$ cat src/rtl/led_bar_level_encoder.sv
// Thermometer LED-bar to level encoder: 2-FF sync, debounce, validate, encode.
// i_level_bar in; o_level (0..4), o_valid change strobe, o_error illegal code.
module led_bar_level_encoder #(
  parameter int DEBOUNCE_CYCLES = 100000,
  parameter int CNT_W           = 17
) (
  input  logic       i_clk,
  input  logic       i_reset_n,
  input  logic [3:0] i_level_bar,
  output logic [2:0] o_level,
  output logic       o_valid,
  output logic       o_error
);

  typedef enum logic [1:0] {
    IDLE   = 2'd0,
    SETTLE = 2'd1,
    COMMIT = 2'd2
  } state_t;

  localparam logic [CNT_W-1:0] CNT_LAST =
    CNT_W'(DEBOUNCE_CYCLES - 1);
  localparam logic [CNT_W-1:0] CNT_ONE = CNT_W'(1);

  logic [3:0]       meta;
  logic [3:0]       sync;

  state_t           state;
  state_t           state_nx;
  logic [3:0]       cand;
  logic [3:0]       cand_nx;
  logic [CNT_W-1:0] cnt;
  logic [CNT_W-1:0] cnt_nx;

  logic             code_ok;
  logic [2:0]       code_lvl;

  logic [2:0]       lvl_nx;
  logic             valid_nx;
  logic             err_nx;

  always_ff @(posedge i_clk or negedge i_reset_n) begin
    if (!i_reset_n) begin
      meta <= 4'b0000;
      sync <= 4'b0000;
    end else begin
      meta <= i_level_bar;
      sync <= meta;
    end
  end

  always_ff @(posedge i_clk or negedge i_reset_n) begin
    if (!i_reset_n) begin
      state <= IDLE;
      cand  <= 4'b0000;
      cnt   <= '0;
    end else begin
      state <= state_nx;
      cand  <= cand_nx;
      cnt   <= cnt_nx;
    end
  end

  always_comb begin
    state_nx = state;
    cand_nx  = cand;
    cnt_nx   = cnt;
    unique case (state)
      IDLE: begin
        if (sync != cand) begin
          cand_nx  = sync;
          cnt_nx   = '0;
          state_nx = SETTLE;
        end
      end
      SETTLE: begin
        if (sync != cand) begin
          cand_nx = sync;
          cnt_nx  = '0;
        end else if (cnt == CNT_LAST) begin
          state_nx = COMMIT;
        end else begin
          cnt_nx = cnt + CNT_ONE;
        end
      end
      COMMIT: begin
        state_nx = IDLE;
      end
      default: begin
        state_nx = IDLE;
      end
    endcase
  end

  always_comb begin
    code_ok  = 1'b1;
    code_lvl = 3'd0;
    unique case (1'b1)
      (cand == 4'b0000): code_lvl = 3'd0;
      (cand == 4'b0001): code_lvl = 3'd1;
      (cand == 4'b0011): code_lvl = 3'd2;
      (cand == 4'b0111): code_lvl = 3'd3;
      (cand == 4'b1111): code_lvl = 3'd4;
      default:           code_ok  = 1'b0;
    endcase
  end

  // Level holds on an illegal code; the strobe
  // fires only when the committed value moves.
  always_comb begin
    lvl_nx   = o_level;
    valid_nx = 1'b0;
    err_nx   = o_error;
    if (state == COMMIT) begin
      if (code_ok) begin
        err_nx = 1'b0;
        if (code_lvl != o_level) begin
          lvl_nx   = code_lvl;
          valid_nx = 1'b1;
        end
      end else begin
        err_nx = 1'b1;
      end
    end
  end

  always_ff @(posedge i_clk or negedge i_reset_n) begin
    if (!i_reset_n) begin
      o_level <= 3'd0;
      o_valid <= 1'b0;
      o_error <= 1'b0;
    end else begin
      o_level <= lvl_nx;
      o_valid <= valid_nx;
      o_error <= err_nx;
    end
  end

endmodule

$ cat config.mk
export PLATFORM = ihp-sg13g2
export DESIGN_NAME = led_bar_level_encoder
export DESIGN_NICKNAME = d
export VERILOG_FILES = /design/src/rtl/led_bar_level_encoder.sv
export SDC_FILE = /design/constraint.sdc
export NUM_CORES = 1
export LEC_CHECK = 0
export BUFFER_PORTS_ARGS = -buffer_cell sg13g2_buf_2
export CAP_MARGIN = 20
export CORE_MARGIN = 22
export CORE_UTILIZATION = 25
export CTS_CLUSTER_SIZE = 7
export DETAILED_ROUTE_END_ITERATION = 12
export SLEW_MARGIN = 10
export SYNTH_ARGS = -nofsm -noshare
export SYNTH_HDL_FRONTEND = slang
export SYNTH_SLANG_ARGS = --single-unit
$ cat constraint.sdc
create_clock -name i_clk -period 1.2 [get_ports i_clk]
set_input_delay 0.18 -clock i_clk [delete_from_list [all_inputs] [get_ports i_clk]]
set_output_delay 0.18 -clock i_clk [all_outputs]
set_load 0.005 [all_outputs]
**After elaboration in Yosys (flattened, before gate mapping)**

Index checks and enable logic that the tools add are counted.

- Reduce and logical (&&, ||, !) cells: 9
- Equality and inequality tests: 13
- Add/sub/neg operators: 1
- Mux-type cells: 14

Operator list:

| operator | count |
|---|---|
| 17-bit two-way mux | 3 |
| 17-bit case mux with 2 select lines | 1 |
| 17-bit by 1-bit adder with 17-bit output (second input constant) | 1 |
| 17-bit == test (second input constant) | 1 |
| 3-bit case mux with 4 select lines | 1 |
| 3-bit AND reduction | 3 |
| 2-bit two-way mux | 3 |
| 2-bit inequality test (second input constant) | 3 |
| 1-bit two-way mux | 5 |
| 5-bit OR reduction | 1 |
| 4-bit by 1-bit == test with 1-bit output (second input constant) | 1 |
| 4-bit by 2-bit == test with 1-bit output (second input constant) | 1 |
| 4-bit by 3-bit == test with 1-bit output (second input constant) | 1 |
| 4-bit == test (second input constant) | 1 |
| 4-bit logical NOT | 1 |
| 4-bit inequality test | 1 |
| 2-bit case mux with 2 select lines | 1 |
| 3-bit inequality test | 1 |
| 3-bit inequality test (second input constant) | 1 |
| 2-bit by 1-bit == test with 1-bit output (second input constant) | 1 |
| 2-bit == test (second input constant) | 1 |
| 2-bit logical NOT | 1 |
| 2-bit AND reduction | 1 |
| 2-bit nonzero test | 1 |
| 2-bit OR reduction | 1 |

- Register bits after elaboration: 36
- Input bits: 6
- Output and inout port bits: 5

**Longest topological paths before layout**

Gate-level depths: netlist (run 1).

- Word-level depth: 6
- Mapped depth: 6
- Gate-level depth less buffers: 5

**Worst setup path after synthesis (run 1)**

Ideal clock, no wire load.

- Path type: register to register
- From: reg cnt[0]
- To: reg cnt[8]
- Stages on the path, launching flop included: 6
- Data arrival time: 1021 ps
- Slack: 57 ps
- Path through: dfrbpq_1 nand3_1 or3_1 buf_4 nor4_1 mux2_1

- Word-level cells in the longest chain between the ends: 4
- Elaborated cells on any way between the ends: 7
- Those cells by class: add/sub (1); eq/ne (2); mux (3); reduce/logical (1)

Ends and longest elaborated chain:

| element | RTL line | source |
|---|---|---|
| start: declaration | 32 | `logic [CNT_W-1:0] cnt;` |
| start signal: assignment | 60 | `cnt <= cnt_nx;` |
| 17-bit by 1-bit adder with 17-bit output | 83 | `cnt_nx = cnt + CNT_ONE;` |
| 17-bit two-way mux | 80 | `end else if (cnt == CNT_LAST) begin` |
| 17-bit two-way mux | 77 | `if (sync != cand) begin` |
| 17-bit case mux with 2 select lines | 68 | `unique case (state)` |

Several ways; a longest one is shown, not always the timed one. The select of a mux whose other input is x is not followed.
A chain may end at the register's enable or synchronous reset.

**Worst setup path in the final report (run 1)**

- From: reg cnt[7]
- To: reg cnt[16]

Same word-level chain as after synthesis.

==> results of run 1 <==
[per-layer routing]
layer / global-route usage / share of wire
Metal3: 0.0427 / 0.40
Metal2: 0.0856 / 0.57
Metal4: 0 / 0.035
Metal5: 0 / 0
[cells by family (layout without fill, tap and decap cells)]
group / after synthesis / after routing
simple gates: 85 / 85
flops: 36 / 36
compound gates: 24 / 24
buf+inv: 17 / 71
mux: 14 / 14
xor+xnor: 5 / 5
[worst register-to-register path, stage by stage (launching register included)]
cell	delay, ns
dfrbpq_2	0.20
nand4_1	0.18
buf_1	0.12
nor4_2	0.16
nand3_1	0.15
nand3b_1	0.13
a21oi_1	0.08
[state kept, by name, summed over array words and instances (netlist names)]
register and cells:
meta 4, state 2, o_valid 1, cand 4, cnt 17, sync 4
o_level 3, o_error 1
[repair_timing]
action | in CTS | in global routing
resized for setup | 0 | 9
setup buffers | 0 | 5
endpoints found under the setup margin | 0 | 14
[power by group through the flow]
stage          Sequential [mW]  Clock, mW  Combinational [mW]
2_1_floorplan             1.65          0              0.0359
3_3_place_gp              1.65          0              0.0693
3_5_place_dp              1.65          0              0.0714
4_1_cts                   1.63      0.586              0.0719
5_1_grt                   1.63      0.628              0.0798
6_report                  1.63      0.569              0.0724
[worst min path at each step]
stage | endpoint
finish | meta[3]
global route | meta[0]
CTS | meta[3]
detailed placement | sync[0]
global placement | sync[1]
floorplan | sync[0]
[cells in the mapped netlist]
master | instances | share of area
nor4_1 | 5 | 0.017
or3_1 | 3 | 0.012
nor2_1 | 15 | 0.033
inv_1 | 11 | 0.018
or3_2 | 1 | 0.0045
buf_1 | 4 | 0.0089
nand3b_1 | 1 | 0.0039
nand4_1 | 6 | 0.020
nor2b_1 | 11 | 0.031
nand2_1 | 9 | 0.020
a21oi_1 | 10 | 0.028
xor2_1 | 4 | 0.018
and4_1 | 1 | 0.0045
buf_4 | 1 | 0.0045
nand3_1 | 8 | 0.022
o21ai_1 | 10 | 0.028
or2_1 | 1 | 0.0028
buf_2 | 1 | 0.0028
and3_1 | 3 | 0.012
nor4_2 | 3 | 0.020
mux2_1 | 14 | 0.078
xnor2_1 | 1 | 0.0045
dfrbpq_1 | 36 | 0.54
nor3_1 | 8 | 0.022
a21o_1 | 3 | 0.012
and2_1 | 7 | 0.020
nand2b_1 | 3 | 0.0084
a22oi_1 | 1 | 0.0033
[cell type report]
type                       instances  share of cell area
clock buffer                       9              0.0348
sequential                        36               0.471
timing repair buffer              47              0.0976
multi-input combinational        128               0.375
inverter                          11              0.0159
clock inverter                     4             0.00580
[stage by stage]
step | setup slack (ns) | hold slack (ns) | power [mW]
3_5_place_dp | 0.0219 | 0.184 | 1.72
3_3_place_gp | 0.0611 | 0.184 | 1.72
6_report | 0.0570 | 0.0415 | 2.27
2_1_floorplan | 0.0573 | 0.184 | 1.69
5_1_grt | -0.0176 | 0.0111 | 2.34
4_1_cts | 0.0100 | 0.0304 | 2.29
==> flow_summary.json, run 1 <==
{
  "switchingPower_mw": 0.334,
  "ios": 11,
  "cap_violations": 0,
  "synth_warnings": 1,
  "setup_viol": 0,
  "grt_antenna_before_repair": 0,
  "crit_chain": "nand4_1 -> buf_1 -> nor4_2 -> nand3_1 -> nand3b_1 -> a21oi_1",
  "overflow": 0,
  "wirelength_um": 5200,
  "drive_above_1_share": 0.149,
  "drv_slew": 0,
  "cp-end-kind": "flop",
  "slowest_delay_ns": 0.20,
  "post_drt_wl_per_cell_um": 22.1,
  "wl_metal3_um": 2070,
  "route.vias.total": 1421,
  "wl_metal2_um": 2950,
  "cts_made_buffers": 9,
  "worstPathMaxFanout": 3,
  "grt_max_degree": 9,
  "drv_fanout": 0,
  "fin_util": 0.291,
  "cts-root-buf": "buf_4",
  "path_class": "reg -> reg",
  "rr_worst_depth": 6,
  "fmax_ghz": 0.875,
  "dieHeight_um": 158,
  "antennaDiodeCount": 0,
  "cts_sinks": 36,
  "path_depth": 6,
  "worst_path_max_delay_cell": "dfrbpq_2",
  "endpoint": "cnt[16]",
  "peakVddDrop_mv": 5.73,
  "seqCellArea_mm2": 0.00177,
  "timing.rr.start": "cnt[7]",
  "synthCells": 181,
  "synth-seq-area-share": 0.542,
  "synth.avg_cell_area_um2": 18.0,
  "multi_input_area_mm2": 0.00141,
  "synth_fp_nets": 187,
  "cts_tree": "done",
  "dieArea_mm2": 0.0250,
  "hold_path_depth": 1,
  "syn_to_final_growth_pct": 15.3,
  "max-slew-margin-rel": 0.910,
  "p_int_mw": 1.94,
  "report.final.hold_viol_count": 0,
  "path_buf_inv": 1,
  "initialDrtViolationCount": 74,
  "cp_top_family": "simple AND/OR/NAND/NOR gates",
  "tap-cell-count": 0,
  "grt.total_usage": 0.0307,
  "fillers": 884,
  "cts_max_level": 3,
  "clockBufferDepth": 2,
  "dpl.cell_count": 217,
  "dr_wl_metal4_um": 184,
  "worstHoldStart": "i_level_bar[3]",
  "viasPerCell": 6.05,
  "ys_ff_latch": 36,
  "dpl.hpwl_um": 3860,
  "fin_cells": 235,
  "worst_clock_skew_ns": 0.00858,
  "holdBufCountCts": 0,
  "layout_common_cells": "33 x dfrbpq_1, 33 x buf_1, 15 x inv_1, 15 x nor2_1",
  "initial_core_util": 0.252,
  "tns_ns": 0,
  "power_density_mw_per_mm2": 605,
  "clk_latency_ns": 0.23,
  "synth_compound_area_frac": 0.0708,
  "pwr-share-comb": 0.032,
  "synth.distinct_cells": 28,
  "switching_share": 0.147,
  "die_w_um": 158,
  "final_area_mm2": 0.00375,
  "clk_transition_reported_paths_ns": 0.04,
  "row_count": 30,
  "dpl_cell_area_mm2": 0.00353,
  "yosys.area_share.xor_xnor": 0.0223,
  "synthSimpleGateAreaFrac": 0.253,
  "status": "completed",
  "timing.rr.end": "cnt[16]",
  "synth_comb_area_leader": "simple AND/OR/NAND/NOR gates",
  "startpoint_type": "flop",
  "leakage_nw": 581,
  "hold_path.class": "in -> reg",
  "seqPwrFrac": 0.718,
  "required_ns": 1.30,
  "finalCritPeriodShare": 0.952,
  "p_clk_frac": 0.250,
  "antenna_left": 0,
  "coreArea_mm2": 0.0129,
  "startpoint": "cnt[7]",
  "place.gp.congestion": 0.461,
  "nets": 239,
  "muxShareOfSynthArea": 0.0780,
  "r2r_slack_ns": 0.06,
  "syn_area_mm2": 0.00326,
  "grt_pass1_wl_um": 8310,
  "cp.arrival_ns": 1.24,
  "io_buffers": 10,
  "grt_pass1_vias": 1392,
  "drc": 0,
  "grt_setup_unrepaired": "yes",
  "tightest_slew_ns": 0.225,
  "drt-pass1-iter-count": 4,
  "fin_crit_ns": 1.14
}
(Power assumes the default switching activity.)
==> inputs of run 2 (changes only) <==
--- a/config.mk
+++ b/config.mk
@@ -8,9 +8,10 @@
 export BUFFER_PORTS_ARGS = -buffer_cell sg13g2_buf_2
 export CAP_MARGIN = 20
 export CORE_MARGIN = 22
-export CORE_UTILIZATION = 25
+export CORE_UTILIZATION = 50
 export CTS_CLUSTER_SIZE = 7
 export DETAILED_ROUTE_END_ITERATION = 12
+export PLACE_DENSITY = 0.7
 export SLEW_MARGIN = 10
 export SYNTH_ARGS = -nofsm -noshare
 export SYNTH_HDL_FRONTEND = slang
==> flow_summary.json, run 2 (synthesis results as in run 1) <==
{
  "cap_violations": 0,
  "path_class": "reg -> reg",
  "io_buffers": 10,
  "report.final.hold_viol_count": 0,
  "regMostFlops": "cnt",
  "peakVddDrop_mv": 3.92,
  "clockBufferDepth": 2,
  "timing.rr.start": "state[1]",
  "grt_max_degree": 9,
  "timing.rr.end": "cnt[10]",
  "syn_to_final_growth_pct": 17.7,
  "drt-pass1-iter-count": 4,
  "tightest_slew_ns": 0.225,
  "tap-cell-count": 0,
  "dpl.hpwl_um": 3930,
  "fin_util": 0.602,
  "wl_metal3_um": 2180,
  "drc": 0,
  "grt_pass1_wl_um": 8560,
  "cp-end-kind": "flop",
  "tns_ns": 0,
  "cts_tree": "done",
  "hold_path.class": "in -> reg",
  "dieHeight_um": 125,
  "startpoint_type": "flop",
  "hold_path_depth": 1,
  "route.vias.total": 1450,
  "worstPathMaxFanout": 8,
  "worstHoldStart": "i_level_bar[0]",
  "dp_slack_ns": 0.00706,
  "cp.arrival_ns": 1.24,
  "cts_sinks": 36,
  "fmax_ghz": 0.881,
  "drv_slew": 0,
  "drv_fanout": 0,
  "layout_commonest_cell": "dfrbpq_1",
  "rr_worst_depth": 5,
  "wirelength_um": 5220,
  "grt_antenna_before_repair": 0,
  "overflow": 0,
  "finalCritPeriodShare": 0.946,
  "largest_reg_flops": 17,
  "max-slew-margin-rel": 0.910,
  "antennaDiodeCount": 0,
  "row_count": 21,
  "cts_max_level": 3,
  "nets": 241,
  "worst_clock_skew_ns": 0.00579,
  "required_ns": 1.30,
  "grt.total_usage": 0.0490,
  "initialDrtViolationCount": 60,
  "leakage_nw": 177,
  "fin_cells": 237,
  "dpl.cell_count": 219,
  "worst_slack_ns": 0.0647,
  "cts-root-buf": "buf_4",
  "status": "completed",
  "initial_core_util": 0.512,
  "die_w_um": 125,
  "clk_latency_ns": 0.22,
  "coreArea_mm2": 0.00636,
  "setup_viol": 0,
  "wl_metal2_um": 2950,
  "whs_endpoint": "meta[0]",
  "ios": 11,
  "antenna_left": 0,
  "dr_wl_metal4_um": 88,
  "place.gp.congestion": 0.498,
  "power_density_mw_per_mm2": 595,
  "layout_common_cells": "33 x dfrbpq_1, 31 x buf_1, 15 x inv_1, 15 x nor2_1",
  "grt_setup_unrepaired": "yes",
  "drive_above_1_share": 0.181,
  "cts_made_buffers": 9,
  "r2r_slack_ns": 0.06,
  "dieArea_mm2": 0.0155,
  "clk_transition_reported_paths_ns": 0.04,
  "viasPerCell": 6.12,
  "fin_crit_ns": 1.14,
  "holdBufCountCts": 0,
  "grt_pass1_vias": 1503,
  "post_drt_wl_per_cell_um": 22.0
}
## run 2: per-stage QoR
stage / hold slack (ns) / instance area, µm² / power (mW)
finish: 0.0462 / 3830 / 2.28
global route: 0.0196 / 3830 / 2.35
CTS: 0.0333 / 3700 / 2.29
detailed placement: 0.186 / 3550 / 1.72
global placement: 0.185 / 3550 / 1.72
floorplan: 0.184 / 3260 / 1.69
## run 2: area by class of cell
class,count,area (µm²)
inverter,11,59.9
clock inverter,4,21.8
sequential,36,1770
multi-input combinational,128,1420
clock buffer,9,131
timing repair buffer,49,428
fill,329,2530
## run 2: routing by layer
metal | up-vias | part of all wire | global-route usage
Metal2 | 664 | 0.57 | 0.124
Metal5 | - | 0 | 0
Metal4 | 0 | 0.017 | 0
Metal1 | 773 | - | -
Metal3 | 13 | 0.42 | 0.0778
## run 2: power breakdown
part           internal [mW]  total (mW)  switching, mW
Sequential              1.63        1.63        0.00819
Clock                  0.284       0.559          0.274
Combinational         0.0397      0.0861         0.0464
Total                   1.95        2.28          0.329
## run 2: worst max-delay path by stage
stage | start | end | slack (ns)
3_5_place_dp | cand[0] | cnt[14] | 0.007
5_1_grt | cnt[5] | cnt[11] | -0.02
4_1_cts | cand[2] | o_level[2] | 0.006
6_report | state[1] | cnt[10] | 0.06
3_3_place_gp | cnt[7] | cnt[11] | 0.07
2_1_floorplan | cnt[0] | cnt[8] | 0.06
## run 2: what timing repair did
action / 4_1_cts / 5_1_grt
cloned: 0 / 0
gates resized for setup: 0 / 19
hold endpoints to repair: 0 / 0
setup buffers: 0 / 5
setup endpoints to repair: 1 / 15
pin swaps: 1 / 3
## run 2: worst max-delay path, stage by stage, from the launching register on
cell	delay (ns)
dfrbpq_1	0.21
nand2b_2	0.16
or3_2	0.26
or3_1	0.17
or3_1	0.14
a21oi_1	0.08
==> inputs of run 3 (changes only) <==
--- a/config.mk
+++ b/config.mk
@@ -12,6 +12,7 @@
 export CTS_CLUSTER_SIZE = 7
 export DETAILED_ROUTE_END_ITERATION = 12
 export PLACE_DENSITY = 0.7
+export SETUP_SLACK_MARGIN = 0.1
 export SLEW_MARGIN = 10
 export SYNTH_ARGS = -nofsm -noshare
 export SYNTH_HDL_FRONTEND = slang
==> flow_summary.json, run 3 (synthesis results as in run 1) <==
{
  "status": "completed",
  "holdBufCountCts": 0,
  "drv_slew": 0,
  "wl_metal3_um": 2330,
  "cts_made_buffers": 9,
  "drt-pass1-iter-count": 4,
  "wl_metal2_um": 3080,
  "dieArea_mm2": 0.0155,
  "grt_max_degree": 9,
  "fillers": 322,
  "wirelength_um": 5620,
  "cp.arrival_ns": 1.20,
  "final_area_mm2": 0.00396,
  "p_int_mw": 1.95,
  "row_count": 21,
  "startpoint_type": "flop",
  "initialDrtViolationCount": 62,
  "peakVddDrop_mv": 3.92,
  "leakage_nw": 171,
  "drc": 0,
  "cp-end-kind": "flop",
  "layout_commonest_cell": "buf_1",
  "cts-root-buf": "buf_4",
  "viasPerCell": 6.12,
  "fin_crit_ns": 1.10,
  "worst_clock_skew_ns": 0.00816,
  "cts_max_level": 3,
  "route.vias.total": 1512,
  "hold_path.class": "in -> reg",
  "path_class": "reg -> reg",
  "power_density_mw_per_mm2": 577,
  "coreArea_mm2": 0.00636,
  "required_ns": 1.30,
  "io_buffers": 10,
  "finalCritPeriodShare": 0.915,
  "grt_pass1_vias": 1505,
  "tightest_slew_ns": 0.228,
  "dpl_cell_area_mm2": 0.00349,
  "cap_violations": 0,
  "largest_reg_flops": 17,
  "post_drt_wl_per_cell_um": 22.8,
  "worstHoldStart": "i_level_bar[2]",
  "grt_setup_unrepaired": "yes",
  "clk_transition_reported_paths_ns": 0.04,
  "initial_core_util": 0.512,
  "place.gp.congestion": 0.489,
  "antenna_left": 0,
  "worst_slack_ns": 0.102,
  "drive_above_1_share": 0.251,
  "dr_wl_metal4_um": 217,
  "p_clk_frac": 0.246,
  "dp_slack_ns": 0.00101,
  "grt.total_usage": 0.0519,
  "drv_fanout": 0,
  "switchingPower_mw": 0.335,
  "dpl.hpwl_um": 3820,
  "regMostFlops": "cnt",
  "power_mw": 2.29,
  "startpoint": "cnt[0]",
  "grt_antenna_before_repair": 0,
  "die_w_um": 125,
  "syn_to_final_growth_pct": 21.6,
  "pwr-share-comb": 0.038,
  "tap-cell-count": 0,
  "tns_ns": 0,
  "nets": 251,
  "grt_pass1_wl_um": 8990,
  "clockBufferDepth": 2,
  "cts_tree": "done",
  "switching_share": 0.146,
  "dieHeight_um": 125,
  "cts_sinks": 36,
  "setup_viol": 0,
  "fin_util": 0.622,
  "clk_latency_ns": 0.23,
  "antennaDiodeCount": 0,
  "rr_worst_depth": 6,
  "fmax_ghz": 0.911,
  "timing.rr.start": "cnt[0]",
  "layout_common_cells": "41 x buf_1, 23 x dfrbpq_1, 15 x buf_2",
  "max-slew-margin-rel": 0.909,
  "seqPwrFrac": 0.716,
  "ios": 11,
  "hold_path_depth": 1,
  "report.final.hold_viol_count": 0,
  "worstPathMaxFanout": 6,
  "overflow": 0
}
run 3: cell types whose count changed in the layout (fill, tap and decap cells not counted), moves of 2 or more:
cell,previous run,this run
buf_1,31,41
dfrbpq_1,33,23
dfrbpq_2,3,13
nor2_1,15,13
nor2_2,0,2
nor4_1,4,1
nor4_2,4,7
run 3: area by class of cell:
type | instances | area [µm²] | area share
multi-input cells | 128 | 1470 | 0.372
repair buffers | 59 | 486 | 0.123
clock buffers | 9 | 131 | 0.0330
flip-flops and latches | 36 | 1790 | 0.451
clock inverters | 4 | 21.8 | 0.00550
inverters | 11 | 61.7 | 0.0156
run 3: worst paths after layout:
kind | slack, ns | endpoint
worst min-delay path | 0.05 | meta[2]
worst min register to register | 0.19 | sync[1]
worst max register to register | 0.10 | cnt[16]
worst max-delay path | 0.10 | cnt[16]
min in group asynchronous | 0.20 | state[0]
max in group asynchronous | 0.70 | cnt[5]
run 3: repair_timing:
action | 4_1_cts | 5_1_grt
endpoints found under the setup margin | 18 | 18
setup buffers | 2 | 21
pin swaps | 3 | 21
resized for setup | 13 | 25
run 3: per-layer routing:
metal | part of all wire | GRT usage | vias to the layer above
Metal5 | 0 | 0 | -
Metal4 | 0.039 | 0.00122 | 0
Metal3 | 0.41 | 0.0774 | 36
Metal2 | 0.55 | 0.137 | 683
Metal1 | - | - | 793
run 3: critical path, cell delays in order (launching register included):
cell and delay (ns):
dfrbpq_2 0.21, nand3_1 0.10, buf_2 0.13, nor4_2 0.17
nand3_1 0.15, nand3b_1 0.14, a21oi_1 0.08
run 3: stage by stage:
step / instances / hold WS (ns)
4_1_cts: 226 / 0.0351
2_1_floorplan: 181 / 0.184
5_1_grt: 247 / 0.0152
6_report: 247 / 0.0454
3_3_place_gp: 211 / 0.185
3_5_place_dp: 211 / 0.184
run 3: power groups by stage:
stage / logic (mW) / registers, mW / clock network [mW]
CTS: 0.0732 / 1.63 / 0.573
detailed placement: 0.0701 / 1.65 / 0
floorplan: 0.0360 / 1.65 / 0
global placement: 0.0672 / 1.65 / 0
finish: 0.0858 / 1.64 / 0.562
global route: 0.0944 / 1.64 / 0.633
